$ cat config.mk
export PLATFORM = asap7
export DESIGN_NAME = spi_master_ctrl
export DESIGN_NICKNAME = d
export VERILOG_FILES = /design/src/rtl/spi_master_ctrl_pkg.sv /design/src/rtl/spi_clk_div.sv /design/src/rtl/spi_master_ctrl.sv
export SDC_FILE = /design/constraint.sdc
export NUM_CORES = 1
export LEC_CHECK = 0
export BUFFER_PORTS_ARGS = -buffer_cell BUFx4_ASAP7_75t_R
export CORE_MARGIN = 0.75
export CORE_UTILIZATION = 45
export CORNER = BC
export CTS_CLUSTER_SIZE = 24
export DETAILED_ROUTE_END_ITERATION = 6
export GPL_TIMING_DRIVEN = 0
export MAX_ROUTING_LAYER = M5
export PLACE_DENSITY = 0.72
export SLEW_MARGIN = 15
export SYNTH_ARGS = -nofsm -noshare
export SYNTH_HDL_FRONTEND = slang
export SYNTH_SLANG_ARGS = --single-unit
$ cat constraint.sdc
# times in ps, capacitances in fF
create_clock -name clk -period 560 [get_ports clk]
set_clock_uncertainty 10 [all_clocks]
set_input_delay 84 -clock clk [delete_from_list [all_inputs] [get_ports clk]]
set_output_delay 84 -clock clk [all_outputs]
set_load 10 [all_outputs]
$ cat src/rtl/spi_master_ctrl_pkg.sv
// Shared definitions for the LED SPI master: FSM states, SPI mode constants,
// default timing parameters and a counter-width helper.
package spi_master_ctrl_pkg;

  typedef enum logic [2:0] {
    S_IDLE,
    S_SETUP,
    S_HIGH,
    S_LOW,
    S_GAP
  } spi_state_t;

  // Mode 0, LSB first: SCLK idles low, slave samples on the rising edge.
  localparam bit SPI_CPOL      = 1'b0;
  localparam bit SPI_CPHA      = 1'b0;
  localparam bit SPI_LSB_FIRST = 1'b1;

  localparam int DEF_DATA_W     = 8;
  localparam int DEF_CLK_DIV    = 4;
  localparam int DEF_GAP_CYCLES = 4;

  // Width of a counter that must hold values 0..max_val.
  function automatic int cnt_w(input int max_val);
    return (max_val < 1) ? 1 : $clog2(max_val + 1);
  endfunction

endpackage

$ cat src/rtl/spi_clk_div.sv
// Half-period counter for SPI masters: emits a one-cycle phase_end tick every
// CLK_DIV enabled cycles; load restarts the count from zero.
module spi_clk_div
  import spi_master_ctrl_pkg::*;
#(
  parameter int CLK_DIV = DEF_CLK_DIV
) (
  input  logic clk,
  input  logic rst,
  input  logic load,
  input  logic en,
  output logic phase_end
);

  localparam int CW = cnt_w(CLK_DIV);
  localparam logic [CW-1:0] LAST = CW'(CLK_DIV - 1);

  logic [CW-1:0] cnt;

  // NOTE: sequential state is written with non-blocking assignments only, so
  // every flop sees pre-edge values regardless of statement order.
  always_ff @(posedge clk) begin
    if (rst || load) begin
      cnt <= '0;
    end else if (en) begin
      cnt <= (cnt == LAST) ? '0 : cnt + 1'b1;
    end
  end

  assign phase_end = en && !load && (cnt == LAST);

endmodule

$ cat src/rtl/spi_master_ctrl.sv
// LED SPI master sequencer: accepts a word over valid/ready and drives a
// registered SS/SCLK/MOSI frame, LSB first, followed by an SS-high gap.
module spi_master_ctrl
  import spi_master_ctrl_pkg::*;
#(
  parameter int DATA_W     = DEF_DATA_W,
  parameter int CLK_DIV    = DEF_CLK_DIV,
  parameter int GAP_CYCLES = DEF_GAP_CYCLES
) (
  input  logic              clk,
  input  logic              rst,
  input  logic [DATA_W-1:0] tx_data,
  input  logic              tx_valid,
  output logic              tx_ready,
  output logic              busy,
  output logic              done,
  output logic              SCLK,
  output logic              MOSI,
  output logic              SS
);

  localparam int BW = cnt_w(DATA_W);
  localparam int GW = cnt_w(GAP_CYCLES);
  // The bit counter is bumped on every LOW entry, so it reads DATA_W during
  // the LOW phase that follows the last bit.
  localparam logic [BW-1:0] BIT_DONE = BW'(DATA_W);
  localparam logic [GW-1:0] GAP_LAST = GW'(GAP_CYCLES - 1);

  spi_state_t        state, state_d;
  logic [DATA_W-1:0] shreg, shreg_d, shreg_shift;
  logic [BW-1:0]     bit_cnt, bit_d;
  logic [GW-1:0]     gap_cnt, gap_d;
  logic              ss_q, ss_d;
  logic              sclk_q, sclk_d;
  logic              mosi_q, mosi_d;
  logic              done_q, done_d;
  logic              div_load, div_en, phase_end;

  function automatic logic first_bit(input logic [DATA_W-1:0] w);
    return SPI_LSB_FIRST ? w[0] : w[DATA_W-1];
  endfunction

  assign shreg_shift = SPI_LSB_FIRST ? (shreg >> 1) : (shreg << 1);

  spi_clk_div #(.CLK_DIV(CLK_DIV)) u_clk_div (
    .clk       (clk),
    .rst       (rst),
    .load      (div_load),
    .en        (div_en),
    .phase_end (phase_end)
  );

  assign tx_ready = (state == S_IDLE) && !rst;
  assign busy     = (state != S_IDLE);
  assign done     = done_q;
  assign SCLK     = sclk_q;
  assign MOSI     = mosi_q;
  assign SS       = ss_q;

  always_comb begin
    // NOTE: every signal driven here gets a default first, so no branch can
    // leave one unassigned and infer a latch.
    state_d  = state;
    shreg_d  = shreg;
    bit_d    = bit_cnt;
    gap_d    = gap_cnt;
    ss_d     = ss_q;
    sclk_d   = sclk_q;
    mosi_d   = mosi_q;
    done_d   = 1'b0;
    div_load = 1'b0;
    div_en   = 1'b0;

    unique case (state)
      S_IDLE: begin
        div_load = 1'b1;
        if (tx_valid && tx_ready) begin
          state_d = S_SETUP;
          shreg_d = tx_data;
          bit_d   = '0;
          ss_d    = 1'b0;
          sclk_d  = SPI_CPOL;
          mosi_d  = first_bit(tx_data);
        end
      end
      S_SETUP: begin
        div_en = 1'b1;
        if (phase_end) begin
          state_d = S_HIGH;
          sclk_d  = !SPI_CPOL;
        end
      end
      S_HIGH: begin
        div_en = 1'b1;
        if (phase_end) begin
          // MOSI only moves together with the falling SCLK edge.
          state_d = S_LOW;
          sclk_d  = SPI_CPOL;
          shreg_d = shreg_shift;
          mosi_d  = first_bit(shreg_shift);
          bit_d   = bit_cnt + 1'b1;
        end
      end
      S_LOW: begin
        div_en = 1'b1;
        if (phase_end) begin
          if (bit_cnt == BIT_DONE) begin
            state_d = S_GAP;
            ss_d    = 1'b1;
            mosi_d  = 1'b0;
            done_d  = 1'b1;
            gap_d   = '0;
          end else begin
            state_d = S_HIGH;
            sclk_d  = !SPI_CPOL;
          end
        end
      end
      S_GAP: begin
        div_load = 1'b1;
        if (gap_cnt == GAP_LAST) begin
          state_d = S_IDLE;
        end else begin
          gap_d = gap_cnt + 1'b1;
        end
      end
      default: begin
        state_d = S_IDLE;
      end
    endcase
  end

  always_ff @(posedge clk) begin
    if (rst) begin
      state   <= S_IDLE;
      // NOTE: the shift register is reset as well; it is only DATA_W flops and
      // a known value keeps MOSI deterministic straight out of reset.
      shreg   <= '0;
      bit_cnt <= '0;
      gap_cnt <= '0;
      ss_q    <= 1'b1;
      sclk_q  <= SPI_CPOL;
      mosi_q  <= 1'b0;
      done_q  <= 1'b0;
    end else begin
      state   <= state_d;
      shreg   <= shreg_d;
      bit_cnt <= bit_d;
      gap_cnt <= gap_d;
      ss_q    <= ss_d;
      sclk_q  <= sclk_d;
      mosi_q  <= mosi_d;
      done_q  <= done_d;
    end
  end

endmodule
* Yosys cells after proc, flatten, opt, wreduce, memory -nomap -nowiden
Index checks and enable logic that the tools add are counted.
Cells by class: add/subtract/negate cells 3, equality and inequality tests 15, mux-type cells 35, bitwise logic cells 2, reductions and logical operators 23
Operators by type and width (count):
- 2-to-1 mux 3 bit | 10
- 2-to-1 mux 8 bit | 2
- case mux 8 bit (2 select lines) | 1
- case mux 3 bit (5 select lines) | 1
- 2-to-1 mux 1 bit | 14
- != test 2 bit, second input constant | 7
- == test 3 x 2 -> 1 bit, second input constant | 4
- AND reduction 5 bit | 2
- 2-to-1 mux 4 bit | 2
- case mux 4 bit (2 select lines) | 1
- AND reduction 4 bit | 2
- adder 3 x 1 -> 3 bit, second input constant | 2
- case mux 3 bit (2 select lines) | 1
- AND reduction 6 bit | 1
- nonzero test 2 bit | 3
- nonzero test 3 bit | 2
- OR reduction 3 bit | 2
- adder 4 x 1 -> 4 bit, second input constant | 1
- == test 4 bit, second input constant | 1
- logical AND 1 bit | 4
- case mux 1 bit (4 select lines) | 1
- nonzero test 4 bit | 1
- == test 3 x 1 -> 1 bit, second input constant | 1
- == test 3 bit, second input constant | 1
- 9 further kinds | 11
Word-level totals: bits in registers 25, input port bits 11, output and inout bits 6, word-level logic and storage cells 87

* Depth between registers and ports, before layout
Gate-level depths: netlist of run 1.
word-level depth 8, mapped depth 8, depth with buffers taken out 5

* Hierarchy
A second synthesis of run 1 with hierarchy kept.
Second synthesis, totals: cells, all modules 151, area, all modules 18.779 µm²
By module, submodules not included:
- spi_master_ctrl | times used 1, cells each 135, area each 16.825 µm², seq. area each 6.124 µm²
- spi_clk_div | times used 1, cells each 16, area each 1.954 µm², seq. area each 0.875 µm²

* Least setup slack after synthesis of run 1
OpenSTA, ideal clock, no wires.
path kind input port to output port, start point input port rst, end point output port tx_ready, arrival 178.5 ps, slack 287.5 ps, stages on the path 4, path through BUFx6f -> INVx1 -> BUFx2 -> AND3x1
Between the ends: cells in the longest elaborated chain, start to end 2
Ends and longest elaborated chain:
- from (decl) | RTL line spi_master_ctrl.sv:11 | input logic rst,
- logical NOT 1 bit | RTL line spi_master_ctrl.sv:53 | assign tx_ready = (state == S_IDLE) && !rst;
- logical AND 1 bit | RTL line spi_master_ctrl.sv:53
- to (decl) | RTL line spi_master_ctrl.sv:14 | output logic tx_ready,
Every way passes these cells.

* Worst setup path in the final report of run 1
Ends and elaborated chain as after synthesis.

==> impl_results.md, run 1 <==
* CTS Hold Buffers Added at 0
* Net Switching at 43.4 uW
* Sequential cell area at 7.00 um^2
* Die width at 8.23 um
* Cell Pwr Density at 5870 nW/um^2
* Final WS setup at 279 ps
* DP Worst Slack at 280 ps
* Synthesized area at 20.4 um^2
* DR iter-0 viols at 49
* DRT M2 WL at 144 um
* CTS root buffer: BUFx2
* Multi-input logic area at 10.9 um^2
* CTS max path bufs at 2
* Syn nets at 167
* Synth Area per Inst at 0.131 um^2
* PostCTS Resize Cnt at 0
* Final nets at 187
* Fillers at 227
* Postcts setup bufs at 0
* Fin cells at 223
* # H-tree levels at 1
* Maximum vdd ir drop at 1.27 mV
* Outcome: completed
* Clock sink count at 24
* Switch share at 31.3%
* RSZ-0062 raised after global routing: false
* Area grow syn2layout at 15.8%
* Post-detail-place hpwl at 273 um
* Fin. Hold Viols at 0
* Slew HR at 81.7%
* Ports at 17
* Drt pass-1 iters at 2
* Clock share of power at 21.5%
* Share of the synthesized area in the top cell type at 34.3%
* WL/cell at 1.61 um
* M4 WL at 22 um
* Die Y-Extent at 8.23 um
* DRT antenna net count at 0
* Clock slew at reported path FFs at 33 ps
* Gate power share at 26.4%
* First-pass GRT wire length at 603 um
* CTS tree: done
* Total gr overflow at 0
* Critical path required time at 466 ps
* Share of post-route cells with drive strength above 1 at 33.1%
* Area contributors post-synth: DFFHQNx1 34%, AOI211x1 6.0%, NAND2x1 5.6%
* FP Rows at 24
* Crit path capture type: output port
* Final period util at 50.1%
* Path type of the worst setup path: input pin to output port
* Main synth FF type: DFFHQNx1
* Maximum clock frequency at 3.56 GHz
* Routed WL at 359 um
* Vias in the first global route at 1,363
* M3 wire len at 183 um
* Most frequent cell after synthesis: DFFHQNx1
* Routed vias at 1,443
* Max_cap viols at 0
* Cell taking the most area after synthesis: DFFHQNx1
* Initial Utilization at 47.0%
* Min-Delay Path Class: register to register
* CP Max Fanout at 10
* Seq cells post-synth at 24
* Max-slew violation count at 0
* Placed cells at 219
* Fin crit period at 281 ps
* Sequential Power Share at 52.2%
* Clk Latency, worst-skew pair at 38 ps
* Arr. time, crit path at 187 ps
* Syn Inst Count at 156
* Commonest cells post-synth: 24 x DFFHQNx1, 17 x INVx1, 13 x NAND2x1, 10 x AO21x1, 10 x OR3x1
* Sequential-to-total area share from yosys stat at 34.3%
* Gpl congestion at 0.522
* Fin Setup TNS at 0 ps
* Die area at 67.8 um^2
* LEAKAGE at 0.0151 uW
* Final Core Density at 54.4%
* # setup viols final at 0
* Ys async rst share at 0%
* Pin count of the biggest net entering global routing at 15
* Port bufs at 15
* DRC at 0
* Synthesis Warnings at 1
* CTS buffer count at 3
* GRT Total Usage at 9.05%
* # diodes at 0
* Core Region at 43.4 um^2
* Vias per inst at 6.47
* Cell-internal power at 95.3 uW
* Netlist cell types at 31
* Crit start category: input pin
* Worst slew pin tran at 58.5 ps
[sequential cells by signal, summed over array words and instances (netlist names)]
signal	flops
bit_cnt	4
state	3
gap_cnt	3
shreg	7
MOSI	1
u_clk_div.cnt	3
SS	1
done	1
SCLK	1
[cells in the final DEF, fill, tap and decap left out, types with 7 or more instances in the layout]
cell,instances
AND2x2,7
BUFx4,15
AND3x1,9
OR3x1,10
AOI211x1,7
BUFx2,8
NAND2x1,13
DFFHQNx1,24
INVx1,17
AO21x1,10
OA211x2,8
[critical path: stages]
cell and delay [ps]:
BUFx6f 12, INVx1 14, BUFx2 27, AND3x1 21, BUFx4 25
[metrics by stage]
step / hold slack, ps / power, uW / instance area (um^2)
after floorplan: 24.4 / 104 / 20.4
after global placement: 25.4 / 111 / 23.3
after detailed placement: 25.7 / 111 / 23.3
after CTS: 27.4 / 139 / 23.6
after global routing: 29.0 / 142 / 23.6
final: 27.9 / 139 / 23.6
[cell families after synthesis]
family,after synthesis,share of synthesized area (%)
xor gates and xnor gates,1,0.786
buffers and inverters,31,12.2
AOI/OAI and AO/OA,42,25.8
DFF,24,34.3
and+or+nand+nor,58,26.9
[path summary, 6_finish.rpt]
path	start	end	slack, ps	depth (start not counted)
max	rst	tx_ready	279	5
min reg2reg	gap_cnt[2]$_SDFFE_PP0P_	gap_cnt[2]$_SDFFE_PP0P_	28	1
min	gap_cnt[2]$_SDFFE_PP0P_	gap_cnt[2]$_SDFFE_PP0P_	28	1
max reg2reg	state[0]$_SDFFE_PP0P_	bit_cnt[2]$_SDFFE_PP0P_	363	7
[layout make-up]
class	count	share of cell area (%)
Timing Repair Buffer	15	6.48
Inverter	19	3.95
Multi-Input combinational cell	101	46.2
Tap cell	48	5.93
Clock inverter	1	0.309
Sequential cell	24	29.6
Clock buffer	3	0.926
Buffer	12	6.60
[power groups by stage]
stage	Sequential (uW)	Combinational (uW)	Clock, uW
3_5_place_dp	74.9	36.6	0
2_1_floorplan	74.6	29.4	0
5_1_grt	72.7	38.2	31.7
6_report	72.4	36.6	29.8
4_1_cts	72.4	36.7	30.4
3_3_place_gp	74.8	36.3	0
[per-layer routing]
metal,share of wire (%),track usage (%),vias to the layer above
M7,0,-,-
M4,6.1,1.41,12
M2,40,15.5,777
M5,2.5,2.33,0
M3,51,14.4,69
M6,0,-,0
M1,-,-,585
Power figures use the tool's default switching activity.
==> run 2, diff against run 1 <==
ABC_AREA = 1   (was not set)
PLACE_DENSITY = 0.71   (was 0.72)
clock period = 280 ps   (was 560 ps; I/O delays follow)
==> run 2 against run 1 <==
  * Area after synthesis is 10% higher
  * Cell count up 16%
  * Via count decreased by 4.4%
  * Sequential power grew to 2.7 times the previous value
  * Non-clock buffer count shrank 3
  * First-iteration DRC count decreased by 61%
  * Hold slack worse by 13 ps
  * Synthesized cell count increased by 21%
  * Utilization up 0.088 points
  * Global-route usage shrank 1.3 points
  * Design area increased by 9.4%
  * Critical path type is now register to output port
==> impl_results.md, run 2 <==
* Outcome: completed
* Post-synthesis xor/xnor area fraction at 1.42% (+0.64 points)
* Syn nets at 200 (+20%)
* Die Y-Extent at 8.58 um (+4.2%)
* Hold path startpoint: tx_data[7]
* M2 usage at 15.0% (-0.52 points)
* Maximum vdd ir drop at 5.60 mV (+340%)
* Total gr overflow at 0 (unchanged)
* Most frequent cells in the layout: 39 x NAND2x1, 30 x INVx1, 24 x DFFHQNx1
* Port bufs at 16 (+1)
* Crit start category: register
* Clk Latency, worst-skew pair at 36 ps (-2 ps)
* CTS tree: done
* GRT busiest layer: M2
* Placed cells at 255 (+16%)
* Cell taking the most area after synthesis: DFFHQNx1
* CTS Hold Buffers Added at 0 (unchanged)
* Critical path required time at 228 ps (-238 ps)
* Commonest non-fill, non-tap cell in the layout: NAND2x1
* Hold path cells at 3 (+2)
* DR iter-0 viols at 19 (-61%)
* Main synth FF type: DFFHQNx1
* # setup viols final at 0 (unchanged)
* Post-Layout Inst Area at 25.8 um^2 (+9.4%)
* Largest family of logic cells by synthesized area: simple AND/OR/NAND/NOR gates
* Simple-gate area share of the yosys netlist at 37.9% (+11 points)
* First-pass GRT wire length at 586 um (-2.8%)
* Initial Utilization at 47.5% (+0.53 points)
* CTS root buffer: BUFx2
* Drt pass-1 iters at 2 (unchanged)
* FP Rows at 25 (+4.2%)
* Max-slew violation count at 0 (unchanged)
* Synth Area per Inst at 0.119 um^2 (-8.8%)
* Arr. time, crit path at 154 ps (-33 ps)
* Worst reg2reg path startpoint: u_clk_div.cnt[0]$_SDFFE_PP0P_
* Die area at 73.5 um^2 (+8.5%)
* Final nets at 221 (+18%)
* PostCTS Resize Cnt at 0 (unchanged)
* DRC at 0 (unchanged)
* Most frequent cell after synthesis: NAND2x1
* Clock slew at reported path FFs at 29 ps (-4 ps)
* Routed WL at 334 um (-7.0%)
* Ys async rst share at 0% (unchanged)
* Syn Inst Count at 189 (+21%)
* Path type of the worst setup path: register to output port
* Seq cells post-synth at 24 (unchanged)
* Fin crit period at 206 ps
* Postcts setup bufs at 0 (unchanged)
* Fraction of the mapped netlist area in adder cells at 0% (unchanged)
* Biggest register: shreg
* Fin. Hold Viols at 0 (unchanged)
* Crit path capture type: output port
* Compound-Gate Fraction of Synth Area at 18.6% (-7.2 points)
* GRT Total Usage at 7.80% (-1.3 points)
* # H-tree levels at 1 (unchanged)
* Cell Area, Placed at 25.6 um^2 (+9.8%)
* Die width at 8.58 um (+4.2%)
* Netlist cell types at 25 (-19%)
* CP Max Fanout at 8 (-2)
* Fin Setup TNS at 0 ps (unchanged)
* Post-detail-place hpwl at 259 um (-5.1%)
* Gpl congestion at 0.522 (about the same)
* Top flop regs: shreg x7, bit_cnt x4
* Min-Delay Path Class: input pin to register
* Max reg flops at 7 (unchanged)
* Vias in the first global route at 1,391 (+2.1%)
* Vias per inst at 5.34 (-17%)
* Commonest cells post-synth: 39 x NAND2x1, 30 x INVx1, 24 x DFFHQNx1, 22 x NOR2x1, 19 x AOI21x1
* Slew HR at 84.0% (+2.3 points)
* Routed vias at 1,379 (-4.4%)
* Synthesized area at 22.5 um^2 (+10%)
* Fillers at 282 (+24%)
* GR Util M3 at 11.4% (-3.0 points)
* LEAKAGE at 0.0157 uW (+4.1%)
* WL/cell at 1.29 um (-20%)
* RSZ-0062 raised after global routing: false
* Crit path launch: state[2]$_SDFFE_PP0P_
* Worst reg2reg path depth at 7 (unchanged)
* Maximum clock frequency at 4.86 GHz
* Clock sink count at 24 (unchanged)
* Slowest CP cell: DFFHQNx1
* Cell Pwr Density at 25,400 nW/um^2 (+330%)
* Final period util at 73.5%
* Pin count of the biggest net entering global routing at 13 (-2)
* # diodes at 0 (unchanged)
* Core Region at 47.4 um^2 (+9.2%)
* CTS buffer count at 3 (unchanged)
* Fin cells at 258 (+16%)
* Share of the synthesized area in the top cell type at 31.1% (-3.2 points)
* Synthesis Warnings at 1 (unchanged)
* Global-route M4 utilization at 1.15% (-0.26 points)
* Sequential-to-total area share from yosys stat at 31.1% (-3.2 points)
* Worst slew pin tran at 51.3 ps (-7.21 ps)
* Ports at 17 (unchanged)
* Max_cap viols at 0 (unchanged)
* CTS max path bufs at 2 (unchanged)
* DRT antenna net count at 0 (unchanged)
* Crit path largest cell delay at 42 ps (+14 ps)
* Area contributors post-synth: DFFHQNx1 31%, NAND2x1 15%, AOI21x1 9.8%
* Share of post-route cells with drive strength above 1 at 22.6% (-11 points)
* Area grow syn2layout at 14.7%
* CP cell instances: BUFx6f, NAND3x2, NOR2x1, BUFx4
[run 2: metrics by stage]
stage	setup WS, ps	util (%)	hold slack [ps]	total power, uW
after floorplan	83.9	-	24.9	557
after global placement	77.6	54.1	25.9	609
after detailed placement	76.7	54.1	26.0	611
after CTS	74.5	54.5	14.3	661
after global routing	68.0	54.5	14.1	681
final	74.3	54.5	14.8	655
[run 2: routing by layer]
metal | wire length (um) | up-vias
M7 | 0 | -
M6 | 0 | 0
M2 | 162 | 725
M4 | 8 | 9
M1 | - | 617
M3 | 155 | 28
M5 | 7 | 0
[run 2: final timing paths]
kind / end / slack [ps]
max: tx_ready / 74
min: shreg[7]$_SDFFE_PP0P_ / 15
max reg2reg: shreg[2]$_SDFFE_PP0P_ / 82
min reg2reg: gap_cnt[2]$_SDFFE_PP0P_ / 27
[run 2: layout make-up]
| class | instances | area [um^2] | share of cell area (%) |
|---|---|---|---|
| tap | 50 | 1.46 | 5.64 |
| sequential | 24 | 7.00 | 27.1 |
| multi-input combinational | 123 | 13.0 | 50.5 |
| clock buffer | 3 | 0.219 | 0.846 |
| timing repair buffer | 16 | 1.63 | 6.32 |
| inverter | 34 | 1.60 | 6.21 |
| buffer | 8 | 0.889 | 3.44 |
[run 2: logic make-up (layout without fill, tap and decap cells)]
logic type	after synthesis	count (layout)
AND/OR/NAND/NOR	83	83
buffers and inverters	42	61
AO/OA/AOI/OAI	38	38
flip-flops	24	24
XOR/XNOR	2	2
[run 2: report_power, final]
group          switching [uW]  leakage (uW)  total (uW)  internal [uW]
Sequential               18.6       0.00390         197            178
Combinational             260        0.0117         405            145
Clock                    38.5      0.000130        53.3           14.8
[run 2: worst max-delay path, delay by kind of cell (launching register included)]
family / cells / cell delay, ps
buf+inv: 2 / 47
simple gates: 2 / 25
flops: 1 / 42
==> run 3, diff against run 2 <==
clock period = 200 ps   (was 280 ps; I/O delays follow)
==> run 3 against run 2 <==
  * Clock-buffer cell count stayed put
  * Sequential share of layout area fell by 0.67 points
  * Largest cell class unchanged
  * Design area is 2.8% higher
  * Total power up 45%
  * Global-route usage unchanged
  * Clock power rose by 42%
  * First-iteration DRC count is 79% higher
  * Wire length grew 4.5%
  * Critical path depth is the same
  * Via count is 2.7% higher
  * Combinational power grew 47%
==> impl_results.md, run 3 (synthesis results as in run 2) <==
* Commonest non-fill, non-tap cell in the layout: NAND2x1
* WL/cell at 1.32 um (+1.7%)
* Ports at 17 (unchanged)
* # setup viols final at 0 (unchanged)
* Vias in the first global route at 1,391 (unchanged)
* CP Max Fanout at 8 (unchanged)
* Slowest CP cell: DFFHQNx1
* FP Rows at 25 (unchanged)
* Area grow syn2layout at 17.9%
* Worst slew pin tran at 51.6 ps (+0.364 ps)
* Sequential cell area at 7.01 um^2 (+0.21%)
* Port bufs at 16 (unchanged)
* Multi-input logic area at 13.1 um^2 (+0.45%)
* LEAKAGE at 0.0166 uW (+5.6%)
* Crit path capture type: output port
* Maximum vdd ir drop at 6.90 mV (+23%)
* Cell Pwr Density at 35,800 nW/um^2 (+41%)
* Total gr overflow at 0 (unchanged)
* Max reg flops at 7 (unchanged)
* CTS max path bufs at 2 (unchanged)
* Outcome: completed
* Pin count of the biggest net entering global routing at 13 (unchanged)
* DRC at 0 (unchanged)
* Fillers at 277 (-1.8%)
* Drt pass-1 iters at 2 (unchanged)
* Fin. Hold Viols at 0 (unchanged)
* Min-Delay Path Class: input pin to register
* Slew HR at 83.9% (-0.11 points)
* Path type of the worst setup path: register to output port
* Die area at 73.5 um^2 (unchanged)
* Initial Utilization at 47.5% (unchanged)
* Biggest register: shreg
* CTS root buffer: BUFx2
* Arr. time, crit path at 155 ps (about the same)
* CTS buffer count at 3 (unchanged)
* Die width at 8.58 um (unchanged)
* Critical path required time at 160 ps (-68 ps)
* Vias per inst at 5.34 (about the same)
* CP cell instances: BUFx6f, NAND3x2, NOR2x1, BUFx4
* M4 WL at 7 um (-13%)
* M3 wire len at 167 um (+7.7%)
* CTS tree: done
* Gpl congestion at 0.522 (unchanged)
* Clock slew at reported path FFs at 30 ps (about the same)
* Maximum clock frequency at 5.13 GHz
* # diodes at 0 (unchanged)
* Clk Latency, worst-skew pair at 36 ps (about the same)
* Routed vias at 1,416 (+2.7%)
* Final WS setup at 5.24 ps (-69.0 ps)
* Routed WL at 349 um (+4.5%)
* Top Layer Used: M5
* DRT antenna net count at 0 (unchanged)
* Share of post-route cells with drive strength above 1 at 26.0% (+3.5 points)
* Final period util at 97.4%
* Post-detail-place hpwl at 259 um (unchanged)
* Die Y-Extent at 8.58 um (unchanged)
* First-pass GRT wire length at 586 um (unchanged)
* Top flop regs: shreg x7, bit_cnt x4
* Core Region at 47.4 um^2 (unchanged)
* Max-slew violation count at 0 (unchanged)
* Crit start category: register
* # H-tree levels at 1 (unchanged)
* Fin crit period at 195 ps
* DP Worst Slack at 1.07 ps (-75.6 ps)
* Hold WS at 2.73 ps (-12.1 ps)
* RSZ-0062 raised after global routing: true
* Final nets at 228 (+3.2%)
* DRT M2 WL at 166 um (+2.5%)
* DR iter-0 viols at 34 (+15)
* GRT Total Usage at 7.80% (unchanged)
* Crit path largest cell delay at 42 ps (about the same)
* Clock sink count at 24 (unchanged)
* Max_cap viols at 0 (unchanged)
* Most frequent cells in the layout: 38 x NAND2x1, 30 x INVx1, 23 x DFFHQNx1
-- run 3: changes by cell type in the layout (fill, tap and decap cells not counted) --
cell | previous run | this run
NAND2x2 | 2 | 3
BUFx4f | 0 | 1
BUFx3 | 1 | 7
DFFHQNx2 | 0 | 1
NAND2x1 | 39 | 38
DFFHQNx1 | 24 | 23
-- run 3: final timing paths --
check | slack (ps) | end | depth (start not counted) | startpoint
worst max-delay path | 5 | tx_ready | 4 | state[2]$_SDFFE_PP0P_
worst min-delay path | 3 | shreg[7]$_SDFFE_PP0P_ | 3 | tx_data[7]
worst max register to register | 6 | shreg[1]$_SDFFE_PP0P_ | 8 | state[2]$_SDFFE_PP0P_
worst min register to register | 27 | gap_cnt[2]$_SDFFE_PP0P_ | 1 | gap_cnt[2]$_SDFFE_PP0P_
-- run 3: metrics by stage --
stage                     cell area, um^2  total power (uW)  setup TNS, ps  cells  utilization [%]
after detailed placement             25.6               855              0    255             54.1
after global placement               25.6               853              0    255             54.1
after floorplan                      22.5               779              0    189                -
after CTS                            25.8               925              0    258             54.5
final                                26.6               950              0    265             56.0
after global routing                 26.6               985          -10.8    265             56.0
-- run 3: area by class of cell --
class,instances,share of cell area (%)
multi-input combinational,123,49.3
sequential,24,26.4
timing repair buffer,23,8.46
inverter,34,6.04
tap,50,5.49
buffer,8,3.46
clock buffer,3,0.824
-- run 3: where the power goes --
| part | switching, uW | leakage, uW | internal [uW] |
|---|---|---|---|
| combinational | 372 | 0.0125 | 225 |
| clock | 55.1 | 0.000130 | 20.7 |
| sequential | 26.0 | 0.00395 | 250 |
-- run 3: worst max-delay path, delay by kind of cell, from the launching register on --
| family | cells | cell delay (ps) |
|---|---|---|
| buf+inv | 2 | 47 |
| flops | 1 | 42 |
| simple gates | 2 | 25 |
-- run 3: per-layer routing --
metal | global-route usage, % | up-vias
M4 | 1.15 | 9
M7 | - | -
M3 | 11.4 | 23
M1 | - | 631
M2 | 15.0 | 753
M5 | 1.44 | 0
M6 | - | 0
-- run 3: repair_timing --
action | in CTS | in global routing
endpoints found under the setup margin | 0 | 13
hold buffers | 0 | 0
setup buffers | 0 | 7
resized for setup | 0 | 3
hold endpoints to repair | 0 | 0
